## src/rtl/program_loader_if.sv

```systemverilog
// Byte-stream handshake between the host byte source (master) and the program loader (slave).
interface program_loader_if;
  logic       byte_valid;
  logic [7:0] byte_data;
  logic       byte_ready;

  modport master (output byte_valid, output byte_data, input byte_ready);
  modport slave  (input byte_valid, input byte_data, output byte_ready);
endinterface

```

## src/rtl/program_loader.sv

```systemverilog
// Packs a big-endian byte stream into 32-bit words, writes them to instruction memory from address 0, then raises run.
// Optional: define PROGRAM_LOADER_CHECKSUM_EN to require a trailing XOR checksum byte before run.
module program_loader #(
  parameter int ADDR_WIDTH = 8
) (
  input  logic                  clk,
  input  logic                  rst_n,
  input  logic                  load_start,
  input  logic [ADDR_WIDTH:0]   prog_len,
  program_loader_if.slave       bs,
  output logic                  imem_we,
  output logic [ADDR_WIDTH-1:0] imem_addr,
  output logic [31:0]           imem_wdata,
  output logic                  run,
  output logic                  busy,
  output logic                  error
);

  localparam logic [2:0] S_IDLE  = 3'd0;
  localparam logic [2:0] S_RECV  = 3'd1;
  localparam logic [2:0] S_WRITE = 3'd2;
  localparam logic [2:0] S_RUN   = 3'd3;
  localparam logic [2:0] S_ERR   = 3'd4;
`ifdef PROGRAM_LOADER_CHECKSUM_EN
  localparam logic [2:0] S_CHECK = 3'd5;
`endif

  localparam logic [ADDR_WIDTH:0] MAX_LEN = {1'b1, {ADDR_WIDTH{1'b0}}};
  localparam logic [ADDR_WIDTH:0] ONE_W   = 1;

  logic [2:0]          state;
  logic [ADDR_WIDTH:0] len;
  logic [ADDR_WIDTH:0] word_cnt;   // words written so far; doubles as the next write address
  logic [ADDR_WIDTH:0] word_cnt_nxt;
  logic [1:0]          byte_cnt;
  logic [31:0]         word;
  logic                accept;
`ifdef PROGRAM_LOADER_CHECKSUM_EN
  logic [7:0]          csum;
`endif

  assign accept       = bs.byte_valid && bs.byte_ready;
  assign word_cnt_nxt = word_cnt + ONE_W;

  // NOTE: sequential state uses non-blocking assignments so every register samples pre-edge values.
  always_ff @(posedge clk or negedge rst_n) begin
    if (!rst_n) begin
      state      <= S_IDLE;
      len        <= '0;
      word_cnt   <= '0;
      byte_cnt   <= '0;
      word       <= '0;
      imem_addr  <= '0;
      imem_wdata <= '0;
`ifdef PROGRAM_LOADER_CHECKSUM_EN
      csum       <= '0;
`endif
    end else if (load_start) begin
      // Restart wins over anything else this cycle, including a byte being offered.
      len      <= prog_len;
      word_cnt <= '0;
      byte_cnt <= '0;
`ifdef PROGRAM_LOADER_CHECKSUM_EN
      csum     <= '0;
`endif
      state    <= (prog_len == '0 || prog_len > MAX_LEN) ? S_ERR : S_RECV;
    end else begin
      case (state)
        S_RECV: if (accept) begin
          word     <= {word[23:0], bs.byte_data};
          byte_cnt <= byte_cnt + 2'd1;
`ifdef PROGRAM_LOADER_CHECKSUM_EN
          csum     <= csum ^ bs.byte_data;
`endif
          if (byte_cnt == 2'd3) begin
            // Capture the write port here so it holds its value after the write cycle.
            imem_addr  <= word_cnt[ADDR_WIDTH-1:0];
            imem_wdata <= {word[23:0], bs.byte_data};
            state      <= S_WRITE;
          end
        end
        S_WRITE: begin
          word_cnt <= word_cnt_nxt;
          if (word_cnt_nxt == len) begin
`ifdef PROGRAM_LOADER_CHECKSUM_EN
            state <= S_CHECK;
`else
            state <= S_RUN;
`endif
          end else begin
            state <= S_RECV;
          end
        end
`ifdef PROGRAM_LOADER_CHECKSUM_EN
        S_CHECK: if (accept) begin
          state <= (bs.byte_data == csum) ? S_RUN : S_ERR;
        end
`endif
        default: ;
      endcase
    end
  end

  // NOTE: every combinational output gets a default first so no latch can be inferred.
  always_comb begin
    bs.byte_ready = 1'b0;
    imem_we       = 1'b0;
    run           = 1'b0;
    busy          = 1'b0;
    error         = 1'b0;
    case (state)
      S_RECV: begin
        bs.byte_ready = 1'b1;
        busy          = 1'b1;
      end
      S_WRITE: begin
        imem_we = 1'b1;
        busy    = 1'b1;
      end
`ifdef PROGRAM_LOADER_CHECKSUM_EN
      S_CHECK: begin
        bs.byte_ready = 1'b1;
        busy          = 1'b1;
      end
`endif
      S_RUN:   run   = 1'b1;
      S_ERR:   error = 1'b1;
      default: ;
    endcase
  end

endmodule

```

## src/flat_wrapper.sv

```systemverilog
// flat-port wrapper written by rule: the top's interface ports become plain ports
module program_loader_flat 
#(
  parameter int ADDR_WIDTH = 8
)
  (clk, rst_n, load_start, prog_len, imem_we, imem_addr, imem_wdata, run, busy, error, bs_byte_valid, bs_byte_data, bs_byte_ready);
  program_loader_if bs_i ();
  input  logic clk;
  input  logic rst_n;
  input  logic load_start;
  input  logic [ADDR_WIDTH:0] prog_len;
  output logic imem_we;
  output logic [ADDR_WIDTH-1:0] imem_addr;
  output logic [31:0] imem_wdata;
  output logic run;
  output logic busy;
  output logic error;
  input wire logic [$bits(bs_i.byte_valid)-1:0] bs_byte_valid;
  input wire logic [$bits(bs_i.byte_data)-1:0] bs_byte_data;
  output wire logic [$bits(bs_i.byte_ready)-1:0] bs_byte_ready;
  assign bs_i.byte_valid = bs_byte_valid;
  assign bs_i.byte_data = bs_byte_data;
  assign bs_byte_ready = bs_i.byte_ready;
  program_loader #(.ADDR_WIDTH(ADDR_WIDTH)) u_core (.clk(clk), .rst_n(rst_n), .load_start(load_start), .prog_len(prog_len), .bs(bs_i), .imem_we(imem_we), .imem_addr(imem_addr), .imem_wdata(imem_wdata), .run(run), .busy(busy), .error(error));
endmodule
```

## config.mk

```make
export PLATFORM = ihp-sg13g2
export DESIGN_NAME = program_loader_flat
export DESIGN_NICKNAME = d
export VERILOG_FILES = /design/src/rtl/program_loader_if.sv /design/src/rtl/program_loader.sv /design/src/flat_wrapper.sv
export SDC_FILE = /design/constraint.sdc
export NUM_CORES = 1
export LEC_CHECK = 0
export ABC_AREA = 1
export BUFFER_PORTS_ARGS = -buffer_cell sg13g2_buf_4
export CAP_MARGIN = 30
export CELL_PAD_IN_SITES_DETAIL_PLACEMENT = 0
export CELL_PAD_IN_SITES_GLOBAL_PLACEMENT = 1
export CORE_MARGIN = 20
export CORE_UTILIZATION = 48
export DETAILED_ROUTE_END_ITERATION = 6
export PLACE_DENSITY_LB_ADDON = 0.25
export SYNTH_ARGS = -nofsm -noshare
export SYNTH_HDL_FRONTEND = slang
export SYNTH_SLANG_ARGS = --single-unit
```

## constraint.sdc

```tcl
create_clock -name clk -period 2.2 [get_ports clk]
set_clock_uncertainty 0.1 [all_clocks]
set_input_delay 0 -clock clk [delete_from_list [all_inputs] [get_ports clk]]
set_output_delay 0 -clock clk [all_outputs]
set_load 0.005 [all_outputs]
```

After elaboration in Yosys (flattened, before gate mapping) --
Cells that the tools add are included.
Word-level totals: input bits 21, word-level logic and storage cells 47, output and inout port bits 45, bits in registers 87
Operators by class: equal/unequal tests 8, mux-type cells 16, add/subtract/negate cells 2, reduce and logical (&&, ||, !) cells 12, bitwise operators 1, order comparisons 1
Operators with widths (number):
- two-way mux 9 bit | 2
- two-way mux 3 bit | 4
- adder 9 x 1 -> 9 bit (second input constant) | 1
- equality test 9 bit | 1
- greater-than comparator 9 bit (second input constant) | 1
- logical NOT 9 bit | 1
- two-way mux 2 bit | 4
- equality test 3 x 2 -> 1 bit (second input constant) | 2
- inequality test 3 x 2 -> 1 bit (second input constant) | 2
- case mux 3 bit (2 select lines) | 1
- AND reduction 3 bit | 2
- nonzero test 2 bit | 3
- two-way mux 1 bit | 5
- AND reduction 4 bit | 1
- equality test 3 x 1 -> 1 bit (second input constant) | 1
- equality test 3 bit (second input constant) | 1
- nonzero test 3 bit | 1
- adder 2 x 1 -> 2 bit (second input constant) | 1
- equality test 2 bit (second input constant) | 1
- AND reduction 2 bit | 1
- OR reduction 2 bit | 1
- logical AND 1 bit | 1
- logical OR 1 bit | 1
- NOT 1 bit | 1

Longest topological paths before layout --
Gate-level depths: netlist of run 1.
depth in word-level cells 6, gate-level depth with buffers 14, depth with buffers taken out 14

Worst setup path after synthesis of run 1 --
Ideal clock, no wire load.
kind register to register, from register u_core.word_cnt[0], to register u_core.state[1], path buffers 0, arrival 1.066 ns, library setup time 0.122 ns, required time 1.978 ns, period minus slack after synthesis 1.288 ns, stages on the path, launching flop included 11, slack 0.912 ns, cell sequence dfrbpq_1 > nand3_1 > nor2_2 > nand3_1 > nor2_2 > nand2_2 > xnor2_1 > nand2_2 > nand2_2 > nand2_2 > a21oi_2
Between the ends: cells in the longest elaborated chain, start to end 5
RTL lines:
- start, declared | RTL line program_loader.sv:33 | logic [ADDR_WIDTH:0] word_cnt;
- start signal, assigned | RTL line program_loader.sv:83 | word_cnt <= word_cnt_nxt;
- adder 9 x 1 -> 9 bit | RTL line program_loader.sv:43 | assign word_cnt_nxt = word_cnt + ONE_W;
- equality test 9 bit | RTL line program_loader.sv:84 | if (word_cnt_nxt == len) begin
- two-way mux 2 bit | RTL line program_loader.sv:84
- case mux 3 bit (2 select lines) | RTL line program_loader.sv:68 | case (state)
- two-way mux 3 bit | RTL line program_loader.sv:58 | end else if (load_start) begin
- end signal, assigned | RTL line program_loader.sv:66 | state <= (prog_len == '0 || prog_len > MAX_LEN) ? S_ERR : S_RECV;
- end, declared | RTL line program_loader.sv:31 | logic [2:0] state;
No other way between the ends. A chain may end at the register's enable or synchronous reset.

Worst setup path in the final report of run 1 --
from register u_core.state[0], to register u_core.word[15]
Between the ends: cells in the longest elaborated chain, start to end 4
RTL lines:
- equality test 3 x 1 -> 1 bit * | RTL line program_loader.sv:68, program_loader.sv:111
- two-way mux 1 bit | RTL line program_loader.sv:111 | case (state)
- logical AND 1 bit | RTL line program_loader.sv:42 | assign accept = bs.byte_valid && bs.byte_ready;
- AND reduction 3 bit (no line) *
- end signal, assigned | RTL line program_loader.sv:70 | word <= {word[23:0], bs.byte_data};
- end, declared | RTL line program_loader.sv:36 | logic [31:0] word;
Mark *: on every way between the ends. The rest lies on a longest branch, timed or not.

==> out/summary.md, run 1 <==
* result of the run: finished, violations left
* failing checks: max-fanout violations
* number of global-route vias before repair: 3,107
* xor and xnor area share after synthesis: 0.859%
* share of cell area taken by muxes after synthesis: 4.83%
* Lkg Pwr: 362 nW
* Final setup violation count: 0
* post-CTS clock slew at the launch and capture registers of the worst setup and hold paths: 0.03 ns
* fraction of the mapped netlist area in compound gates: 9.75%
* Max-Cap Viols: 0
* via count: 2,895
* Post-CTS Setup Bufs: 0
* residual overflow from global routing: 0
* aggregate negative setup slack: 0 ns
* number of standard cells in the layout, taps in and fillers out: 511
* Fin Hold WS: 0.112 ns
* cells after synthesis: 376
* ports placed on the boundary: 66
* Post-DP HPWL: 8.88 mm
* synthesized-area fraction occupied by and/or/nand/nor cells: 16.1%
* CTS tree: done
* sequential cell area in the final layout: 0.00426 sq mm
* sequential cell area fraction in the yosys report: 63.1%
* GR Util All Layers: 6.68%
* number of antenna-violating nets in the routed design: 0
* Layout Nets: 525
* power share of the sequential group: 65.9%
* setup repair after global routing missed its margin: false
* number of hold violations in the final report: 0
* via/cell ratio: 5.67
* clock buffer count from CTS: 17
* power per unit of standard cell area: 439 mW/mm^2
* fill cell total of the finished layout: 647
* final critical delay including setup and external delays: 1.58 ns
* antenna diode count: 0
* actual slew at the worst max-slew pin: 0.288 ns
* number of violations reported at the end of detailed-routing iteration 0: 88
* final core utilization: 64.7%
* sort of element at the start of the critical path: register
* height of the die: 159 um
* Final GP Congestion: 0.541
* Gates resized, CTS repair: 0
* number of buffers added on ports: 65
* Placement Rows: 30
* pin count of the biggest net entering global routing: 17
* delay of the slowest critical-path stage: 0.20 ns
* mean post-synth cell area: 18.0 sq um
* sinks on the clock net: 87
* Seq cells post-synth: 87
* relative slew slack: 88.5%
* router iterations before antenna repair: 4
* width of the chip: 159 um
* peak supply drop: 0.00460 V
* critical path class: reg2reg
* total length of routed Metal3 wires: 5.50 mm
* cell total after placement: 460
* library cell appearing most often on the critical path: sg13g2_buf_1
* most common library cell in the layout ignoring fill and taps: sg13g2_dfrbpq_1
* nets in the synthesized netlist: 397
* proportion of total power due to net switching: 16.7%
* Post-CTS Hold Fix Bufs: 25
* Netlist Area Pre-Place: 0.00676 sq mm
* placeable core region: 0.0134 sq mm
* wire length of the first global-routing pass: 19.4 mm
* initial antenna violation count: 0
* maximum buffer depth of the clock tree: 2
* Max H-tree Level: 4
* WP data arrival: 1.69 ns
* routed length on Metal4: 39 um
* internal power of the cells: 3.17 mW
* leading cell types in the layout, fill and taps excluded: sg13g2_dfrbpq_1 (87), sg13g2_nand2_1 (84), sg13g2_buf_4 (66)
* WL/cell: 23.0 um
* cell with the biggest individual delay on the critical path: sg13g2_buf_1
* proportion of layout cells with a drive suffix above 1: 18.0%
* starting utilization of the core area: 50.5%
* max-fanout violation count: 1
* area of the die: 0.0252 sq mm
* n_taps: 0
* length of routed wiring on Metal2: 6.22 mm
* Multi-input gate area: 0.00213 sq mm
* kind of capture point of the worst setup path: register
* net switching power: 0.637 mW
* combinational group share of total power: 8.9%
* Clock Power Share: 25.2%
* Distinct cells, synth: 21
* final critical-path share of the clock period: 71.7%
* cell-by-cell trace of the critical path: inv_1 -> nor3_2 -> nand2_1 -> nor2_1 -> buf_1 -> buf_1 -> buf_1 -> nand2_1 -> o21ai_1
* signed area change from the synthesized netlist to the final layout: 28.3%
* Clock Tree Root: sg13g2_buf_4
* largest family of logic cells by synthesized area: simple AND/OR/NAND/NOR gates
* data required time of the worst path: 2.31 ns
* FMAX: 634 MHz
* final design area excluding fillers: 0.00867 sq mm
* largest driver fanout on the critical path: 8
* post-place instance area: 0.00782 sq mm
* WL final: 11.8 mm
* worst hold-check path type: in2reg
* total DRC errors in the routed layout: 0
* YS warnings: 1
* number of max-slew violations in the final report: 0
* clock insertion delay at the later pin of the skew report: 0.34 ns
[worst paths after layout]
kind | from | endpoint | slack (ns) | cells after the start
max | u_core.state[0]$_DFFE_PN0P_ | u_core.word[15]$_DFFE_PN0P_ | 0.62 | 9
min | bs_byte_data[7] | u_core.word[7]$_DFFE_PN0P_ | 0.11 | 4
max reg2reg | u_core.state[0]$_DFFE_PN0P_ | u_core.word[15]$_DFFE_PN0P_ | 0.62 | 9
min reg2reg | u_core.word[0]$_DFFE_PN0P_ | u_core.word[8]$_DFFE_PN0P_ | 0.19 | 2
max in group asynchronous | rst_n | u_core.imem_wdata[24]$_DFFE_PN0P_ | 1.31 | 4
min in group asynchronous | rst_n | u_core.imem_wdata[4]$_DFFE_PN0P_ | 0.14 | 2
[metal layers]
layer | vias to the layer above | part of all wire, % | GRT usage, %
Metal2 | 1321 | 53 | 16.3
Metal5 | - | 0 | 0
Metal3 | 16 | 47 | 11.0
Metal4 | 0 | 0.33 | 0
Metal1 | 1558 | - | -
[metrics by stage]
stage	total power [mW]	setup WS, ns
final	3.81	0.623
after global routing	3.95	0.442
after CTS	3.83	0.624
after detailed placement	2.84	0.619
after global placement	2.83	0.683
after floorplan	2.68	0.912
[synthesized netlist by cell type, drive strengths merged]
cell type	n	area [sq um]
o21ai	60	544
nand4	1	10.9
nor3	4	43.5
buf	16	138
nand3b	1	12.7
nand3	14	127
dfrbpq	87	4260
nor2	23	174
inv	41	223
a21oi	12	114
nand2	89	664
nand2b	4	36.3
mux2	18	327
xnor2	4	58.1
nor4	2	21.8
[power groups by stage]
| stage | combinational (mW) | clock, mW | sequential (mW) |
|---|---|---|---|
| global route | 0.382 | 1.04 | 2.52 |
| global placement | 0.303 | 0 | 2.53 |
| floorplan | 0.171 | 0 | 2.51 |
| CTS | 0.343 | 0.980 | 2.51 |
| finish | 0.339 | 0.958 | 2.51 |
| detailed placement | 0.311 | 0 | 2.53 |
[critical path, delay by kind of cell (launching register included)]
family	cells	cell delay, ns
and+or+nand+nor	4	0.45
buffers and inverters	4	0.66
AOI/OAI and AO/OA	1	0.05
DFF	1	0.19
[kinds of logic (layout without fill, tap and decap cells)]
family	Yosys count	after routing
compound gates	72	72
xor+xnor	4	4
buf+inv	57	192
flops	87	87
mux	18	18
simple gates	138	138
[layout make-up]
type | instances | share of cell area, %
Clock buffer | 17 | 4.52
Multi-Input combinational cell | 232 | 24.6
Timing Repair Buffer | 125 | 18.5
Clock inverter | 9 | 0.565
Sequential cell | 87 | 49.2
Inverter | 41 | 2.57
[sequential cells by signal (all words and copies together) (netlist names)]
signal	cells
u_core.byte_cnt	2
u_core.imem_addr	8
u_core.imem_wdata	32
u_core.len	9
u_core.state	3
u_core.word	24
u_core.word_cnt	9
No activity file was read; power rests on OpenSTA's default activity.
==> run 2: changes to the inputs <==
--- a/config.mk
+++ b/config.mk
@@ -11,7 +11,7 @@
 export CELL_PAD_IN_SITES_DETAIL_PLACEMENT = 0
 export CELL_PAD_IN_SITES_GLOBAL_PLACEMENT = 1
 export CORE_MARGIN = 20
-export CORE_UTILIZATION = 48
+export CORE_UTILIZATION = 45
 export DETAILED_ROUTE_END_ITERATION = 6
 export PLACE_DENSITY_LB_ADDON = 0.25
 export SYNTH_ARGS = -nofsm -noshare
==> constraint.sdc (replaced) <==
create_clock -name clk -period 1.59 [get_ports clk]
set_clock_uncertainty 0.1 [all_clocks]
set_input_delay 0 -clock clk [delete_from_list [all_inputs] [get_ports clk]]
set_output_delay 0 -clock clk [all_outputs]
set_load 0.005 [all_outputs]
==> run 2 against run 1 <==
Final area increased by 1.1%; via count down 2.1%; clock power grew 38%; the flow still finishes with violations (max-fanout violations); power grew 39%; critical endpoint is now u_core.word[0]$_DFFE_PN0P_; global-route usage is 0.27 points lower; first-iteration DRC count is 2.3% higher; count of clock-buffer cells in the layout is the same; flip-flop and latch count is the same; maximum frequency grew 4.9%.
==> out/summary.md, run 2 (synthesis results as in run 1) <==
* result of the run: finished, violations left, unchanged
* failing checks: max-fanout violations, unchanged
* crit path capture: u_core.word[0]$_DFFE_PN0P_, was u_core.word[15]$_DFFE_PN0P_
* number of antenna-violating nets in the routed design: 0, unchanged
* number of buffers added on ports: 65, unchanged
* wire length of the first global-routing pass: 19.0 mm, was 19.4 mm
* pin count of the biggest net entering global routing: 17, unchanged
* max-fanout violation count: 1, unchanged
* delay of the slowest critical-path stage: 0.39 ns, was 0.20 ns
* startpoint of the worst register-to-register path: u_core.state[0]$_DFFE_PN0P_, unchanged
* via count: 2,835, was 2,895
* critical path class: reg2reg, unchanged
* maximum buffer depth of the clock tree: 2, unchanged
* number of hold violations in the final report: 0, unchanged
* Multi-input gate area: 0.00214 sq mm, was 0.00213 sq mm
* power per unit of standard cell area: 603 mW/mm^2, was 439 mW/mm^2
* Post-Place Setup Slack: 0.103 ns, was 0.619 ns
* leading cell types in the layout, fill and taps excluded: sg13g2_dfrbpq_1 (87), sg13g2_nand2_1 (84), sg13g2_buf_4 (67), was sg13g2_dfrbpq_1 (87), sg13g2_nand2_1 (84), sg13g2_buf_4 (66)
* relative slew slack: 87.7%, was 88.5%
* signed area change from the synthesized netlist to the final layout: 29.7%, was 28.3%
* length of routed wiring on Metal2: 6.18 mm, was 6.22 mm
* WL final: 11.7 mm, was 11.8 mm
* FF-to-FF End: u_core.word[0]$_DFFE_PN0P_, was u_core.word[15]$_DFFE_PN0P_
* worst hold-check path type: in2reg, unchanged
* number of cells on the critical path: 8, was 9
* number of standard cells in the layout, taps in and fillers out: 521, was 511
* final critical delay including setup and external delays: 1.50 ns, was 1.58 ns
* Final setup violation count: 0, unchanged
* routed length on Metal4: 24 um, was 39 um
* Layout Nets: 535, was 525
* flip-flop count of the largest register after layout: 32, unchanged
* starting utilization of the core area: 47.3%, was 50.5%
* Top reg by flops: u_core.imem_wdata, unchanged
* Max-Cap Viols: 0, unchanged
* setup repair after global routing missed its margin: false, unchanged
* width of the chip: 163 um, was 159 um
* fill cell total of the finished layout: 746, was 647
* router iterations before antenna repair: 4, unchanged
* Clock Tree Root: sg13g2_buf_4, unchanged
* area of the die: 0.0264 sq mm, was 0.0252 sq mm
* Placement Rows: 31, was 30
* Fin Hold WS: 0.107 ns, was 0.112 ns
* actual slew at the worst max-slew pin: 0.307 ns, was 0.288 ns
* FMAX: 665 MHz, was 634 MHz
* library cell appearing most often on the critical path: sg13g2_nand2_1, was sg13g2_buf_1
* cell with the biggest individual delay on the critical path: sg13g2_dlygate4sd3_1, was sg13g2_buf_1
* clock buffer count from CTS: 17, unchanged
* sort of element at the start of the critical path: register, unchanged
* CTS tree: done, unchanged
* Regs by FF count: u_core.imem_wdata: 32 flops, u_core.word: 24 flops, unchanged
* via/cell ratio: 5.44, was 5.67
* clock insertion delay at the later pin of the skew report: 0.34 ns, about the same
* residual overflow from global routing: 0, unchanged
* Max H-tree Level: 4, unchanged
* largest driver fanout on the critical path: 8, unchanged
* number of violations reported at the end of detailed-routing iteration 0: 90, was 88
* Crit path max-delay family: buffers and inverters, unchanged
* Final GP Congestion: 0.526, was 0.541
* antenna diode count: 0, unchanged
* post-CTS clock slew at the launch and capture registers of the worst setup and hold paths: 0.04 ns, was 0.03 ns
* total length of routed Metal3 wires: 5.49 mm, was 5.50 mm
* Setup crit start: u_core.state[0]$_DFFE_PN0P_, unchanged
* WL/cell: 22.5 um, was 23.0 um
* total DRC errors in the routed layout: 0, unchanged
* cell total after placement: 465, was 460
* sequential cell area in the final layout: 0.00426 sq mm, unchanged
* peak supply drop: 0.00923 V, was 0.00460 V
* most common library cell in the layout ignoring fill and taps: sg13g2_dfrbpq_1, unchanged
* post-route total power: 5.29 mW, was 3.81 mW
* aggregate negative setup slack: 0 ns, unchanged
* number of global-route vias before repair: 3,074, was 3,107
* height of the die: 163 um, was 159 um
* sinks on the clock net: 87, unchanged
* proportion of layout cells with a drive suffix above 1: 18.6%, was 18.0%
* number of max-slew violations in the final report: 0, unchanged
* ports placed on the boundary: 66, unchanged
* initial antenna violation count: 0, unchanged
* n_taps: 0, unchanged
* final critical-path share of the clock period: 94.6%, was 71.7%
* data required time of the worst path: 1.71 ns, was 2.31 ns
* worst-case reg-to-reg path depth: 8, was 9
* Lkg Pwr: 404 nW, was 362 nW
* kind of capture point of the worst setup path: register, unchanged
* final setup margin: 0.0864 ns, was 0.623 ns
* placeable core region: 0.0143 sq mm, was 0.0134 sq mm
* Post-DP HPWL: 8.95 mm, was 8.88 mm
* buffer and inverter count on the worst path: 3, was 4
* WP data arrival: 1.62 ns, was 1.69 ns
* flop2flop setup slack: 0.09 ns, was 0.62 ns
* cell-by-cell trace of the critical path: inv_1 -> nor3_2 -> nand2_1 -> nor2_2 -> buf_2 -> nand2_1 -> o21ai_1 -> dlygate4sd3_1, was inv_1 -> nor3_2 -> nand2_1 -> nor2_1 -> buf_1 -> buf_1 -> buf_1 -> nand2_1 -> o21ai_1
* GR Util All Layers: 6.41%, was 6.68%
-- run 2: changes by cell type in the layout (fill, tap and decap cells not counted) --
cell,delta
sg13g2_buf_1,+5
sg13g2_buf_2,+3
sg13g2_buf_4,+1
sg13g2_dlygate4sd3_1,+1
sg13g2_nor2_1,-1
sg13g2_nor2_2,+1
-- run 2: timing repair --
action                                 CTS  global route
endpoints found under the hold margin   48             0
hold buffers                            26             0
setup buffers                            0             4
gates resized for setup                  0             2
setup endpoints to repair                0            12
-- run 2: routing by layer --
| layer | vias up | part of all wire (%) | GRT usage, % |
|---|---|---|---|
| Metal5 | - | 0 | 0 |
| Metal4 | 0 | 0.21 | 0 |
| Metal3 | 8 | 47 | 11.0 |
| Metal2 | 1259 | 53 | 15.1 |
| Metal1 | 1568 | - | - |
-- run 2: report_power, final --
group / total, mW / internal, mW / switching, mW
Combinational: 0.492 / 0.256 / 0.236
Sequential: 3.47 / 3.37 / 0.0978
Clock: 1.32 / 0.775 / 0.549
-- run 2: worst min path at each step --
stage	startpoint	to	slack, ns	depth (start not counted)
3_5_place_dp	prog_len[1]	u_core.len[1]$_DFFE_PN0P_	0.07	3
5_1_grt	bs_byte_data[7]	u_core.word[7]$_DFFE_PN0P_	0.09	4
2_1_floorplan	rst_n	u_core.byte_cnt[0]$_DFFE_PN0P_	-0.003	0
6_report	bs_byte_data[4]	u_core.word[4]$_DFFE_PN0P_	0.11	4
4_1_cts	bs_byte_data[4]	u_core.word[4]$_DFFE_PN0P_	0.1	4
3_3_place_gp	bs_byte_data[1]	u_core.word[1]$_DFFE_PN0P_	0.07	3
-- run 2: cell type report --
cell class	count	share of cell area [%]
Sequential cell	87	48.6
Multi-Input combinational cell	232	24.4
Timing Repair Buffer	135	19.4
Clock buffer	17	4.47
Inverter	41	2.55
Clock inverter	9	0.559
-- run 2: worst register-to-register path: cells and delay by family (launching register included) --
family | cells | stage delay [ns]
buffers and inverters | 3 | 0.62
AO/OA/AOI/OAI | 1 | 0.05
flip-flops | 1 | 0.20
AND/OR/NAND/NOR | 4 | 0.42
-- run 2: through the flow --
step | utilization [%] | area (sq um)
after floorplan | - | 6760
after global placement | 55.0 | 7860
after detailed placement | 55.0 | 7860
after CTS | 61.1 | 8720
after global routing | 61.4 | 8770
final | 61.4 | 8770
==> run 3: changes to the inputs <==
--- a/config.mk
+++ b/config.mk
@@ -13,6 +13,7 @@
 export CORE_MARGIN = 20
 export CORE_UTILIZATION = 45
 export DETAILED_ROUTE_END_ITERATION = 6
+export GPL_TIMING_DRIVEN = 0
 export PLACE_DENSITY_LB_ADDON = 0.25
 export SYNTH_ARGS = -nofsm -noshare
 export SYNTH_HDL_FRONTEND = slang
==> run 3 against run 2 <==
The run still ends with max-fanout violations unresolved; global-route usage is 0.53 points higher; flip-flop and latch count unchanged; power down 0.37%; highest routed layer unchanged.
==> out/summary.md, run 3 (synthesis results as in run 1) <==
* WL final: 12.9 mm, was 11.7 mm
* Regs by FF count: u_core.imem_wdata: 32 flops, u_core.word: 24 flops, unchanged
* CTS tree: done, unchanged
* pin count of the biggest net entering global routing: 17, unchanged
* GR Util All Layers: 6.94%, was 6.41%
* data required time of the worst path: 1.70 ns, was 1.71 ns
* FMAX: 668 MHz, was 665 MHz
* flop2flop setup slack: 0.09 ns, about the same
* number of global-route vias before repair: 3,157, was 3,074
* most common library cell in the layout ignoring fill and taps: sg13g2_dfrbpq_1, unchanged
* initial antenna violation count: 0, unchanged
* antenna diode count: 0, unchanged
* final critical-path share of the clock period: 94.2%, was 94.6%
* total DRC errors in the routed layout: 0, unchanged
* Top reg by flops: u_core.imem_wdata, unchanged
* router iterations before antenna repair: 4, unchanged
* Lkg Pwr: 410 nW, was 404 nW
* Post-DP HPWL: 10.0 mm, was 8.95 mm
* number of buffers added on ports: 65, unchanged
* Crit path max-delay family: simple AND/OR/NAND/NOR gates, was buffers and inverters
* via count: 2,907, was 2,835
* flip-flop count of the largest register after layout: 32, unchanged
* number of violations reported at the end of detailed-routing iteration 0: 115, was 90
* worst-case reg-to-reg path depth: 11, was 8
* Setup crit start: u_core.word_cnt[0]$_DFFE_PN0P_, was u_core.state[0]$_DFFE_PN0P_
* peak supply drop: 0.00768 V, was 0.00923 V
* number of antenna-violating nets in the routed design: 0, unchanged
* clock buffer count from CTS: 17, unchanged
* width of the chip: 163 um, unchanged
* delay of the slowest critical-path stage: 0.23 ns, was 0.39 ns
* Final GP Congestion: 0.528, was 0.526
* number of cells on the critical path: 11, was 8
* relative slew slack: 89.6%, was 87.7%
* Clock Tree Root: sg13g2_buf_4, unchanged
* clock insertion delay at the later pin of the skew report: 0.34 ns, about the same
* Layout Nets: 536, was 535
* crit path capture: u_core.state[1]$_DFFE_PN0P_, was u_core.word[0]$_DFFE_PN0P_
* area of the die: 0.0264 sq mm, unchanged
* Max H-tree Level: 4, unchanged
* Placement Rows: 31, unchanged
* via/cell ratio: 5.57, was 5.44
* library cell appearing most often on the critical path: sg13g2_nand2_2, was sg13g2_nand2_1
* leading cell types in the layout, fill and taps excluded: sg13g2_dfrbpq_1 (87), sg13g2_nand2_1 (84), sg13g2_buf_4 (74), was sg13g2_dfrbpq_1 (87), sg13g2_nand2_1 (84), sg13g2_buf_4 (67)
* kind of capture point of the worst setup path: register, unchanged
* final critical delay including setup and external delays: 1.50 ns, about the same
* ports placed on the boundary: 66, unchanged
* cell-by-cell trace of the critical path: nand3_1 -> nor2_2 -> nand3_1 -> buf_4 -> nor2_2 -> nand2_2 -> xnor2_1 -> nand2_2 -> nand2_2 -> nand2_2 -> a21oi_2, was inv_1 -> nor3_2 -> nand2_1 -> nor2_2 -> buf_2 -> nand2_1 -> o21ai_1 -> dlygate4sd3_1
* WP data arrival: 1.61 ns, was 1.62 ns
* critical path class: reg2reg, unchanged
* setup repair after global routing missed its margin: false, unchanged
* worst hold-check path type: in2reg, unchanged
* wire length of the first global-routing pass: 20.4 mm, was 19.0 mm
* number of hold violations in the final report: 0, unchanged
* final design area excluding fillers: 0.00878 sq mm, was 0.00877 sq mm
* height of the die: 163 um, unchanged
* signed area change from the synthesized netlist to the final layout: 30.0%, was 29.7%
* startpoint of the worst register-to-register path: u_core.word_cnt[0]$_DFFE_PN0P_, was u_core.state[0]$_DFFE_PN0P_
* n_taps: 0, unchanged
* Final setup violation count: 0, unchanged
* cell with the biggest individual delay on the critical path: sg13g2_dfrbpq_1, was sg13g2_dlygate4sd3_1
* post-CTS clock slew at the launch and capture registers of the worst setup and hold paths: 0.04 ns, about the same
* number of max-slew violations in the final report: 0, unchanged
* aggregate negative setup slack: 0 ns, unchanged
* sinks on the clock net: 87, unchanged
* starting utilization of the core area: 47.3%, unchanged
* buffer and inverter count on the worst path: 1, was 3
* actual slew at the worst max-slew pin: 0.261 ns, was 0.307 ns
* Fin Hold WS: 0.114 ns, was 0.107 ns
* WL/cell: 24.6 um, was 22.5 um
* proportion of layout cells with a drive suffix above 1: 19.7%, was 18.6%
* residual overflow from global routing: 0, unchanged
* placeable core region: 0.0143 sq mm, unchanged
* Max-Cap Viols: 0, unchanged
* result of the run: finished, violations left, unchanged
* sort of element at the start of the critical path: register, unchanged
* post-place instance area: 0.00792 sq mm, was 0.00786 sq mm
* power per unit of standard cell area: 600 mW/mm^2, was 603 mW/mm^2
* failing checks: max-fanout violations, unchanged
* FF-to-FF End: u_core.state[1]$_DFFE_PN0P_, was u_core.word[0]$_DFFE_PN0P_
* maximum buffer depth of the clock tree: 2, unchanged
* largest driver fanout on the critical path: 5, was 8
* max-fanout violation count: 1, unchanged
-- run 3: changes by cell type in the layout (fill, tap and decap cells not counted), sizes merged --
cell | previous run | this run
buf | 126 | 131
dlygate4sd3 | 26 | 22
-- run 3: how the worst min path moves through the flow --
stage,from,depth (start not counted),slack (ns),endpoint
2_1_floorplan,rst_n,0,-0.003,u_core.byte_cnt[0]$_DFFE_PN0P_
3_3_place_gp,prog_len[1],3,0.07,u_core.len[1]$_DFFE_PN0P_
3_5_place_dp,prog_len[6],3,0.07,u_core.len[6]$_DFFE_PN0P_
4_1_cts,bs_byte_data[3],4,0.1,u_core.word[3]$_DFFE_PN0P_
5_1_grt,bs_byte_data[4],4,0.09,u_core.word[4]$_DFFE_PN0P_
6_report,bs_byte_data[4],4,0.11,u_core.word[4]$_DFFE_PN0P_
-- run 3: metal layers --
| metal | vias up | track usage, % | routed length, um |
|---|---|---|---|
| Metal1 | 1578 | - | - |
| Metal2 | 1300 | 16.2 | 6590 |
| Metal3 | 29 | 12.0 | 6180 |
| Metal4 | 0 | 0.0348 | 96 |
| Metal5 | - | 0 | 0 |
-- run 3: layout make-up --
cell class                 count  area [sq um]
sequential                    87          4260
clock inverter                 9          49.0
clock buffer                  17           392
timing repair buffer         120          1590
inverter                      41           223
buffer                        16           138
multi-input combinational    232          2130
fill                         721          5500
-- run 3: worst register-to-register path: stages, from the launching register on --
cell and delay (ns):
sg13g2_dfrbpq_1 0.23, sg13g2_nand3_1 0.21, sg13g2_nor2_2 0.13, sg13g2_nand3_1 0.11
sg13g2_buf_4 0.10, sg13g2_nor2_2 0.06, sg13g2_nand2_2 0.09, sg13g2_xnor2_1 0.13
sg13g2_nand2_2 0.07, sg13g2_nand2_2 0.04, sg13g2_nand2_2 0.06, sg13g2_a21oi_2 0.06
-- run 3: what timing repair did --
action                                  4_1_cts  5_1_grt
gates cloned                                  0        0
hold endpoints to repair                     35        0
pin swaps                                     0        2
endpoints found under the setup margin       27       30
hold buffers                                 22        0
setup buffers                                 0        3
gates resized for setup                       6        4
-- run 3: per-stage QoR --
stage,power (mW),utilization (%),instances,worst slack (ns)
floorplan,3.71,-,376,0.302
global placement,3.91,53.9,441,0.0865
detailed placement,3.94,55.4,471,-0.160
CTS,5.30,61.1,519,0.0185
global route,5.46,61.5,522,0.00485
finish,5.27,61.5,522,0.0928
-- run 3: where the power goes --
part	switching [mW]	total (mW)	internal [mW]
registers	0.0965	3.47	3.37
logic	0.236	0.469	0.233
clock network	0.555	1.33	0.775
total	0.887	5.27	4.38
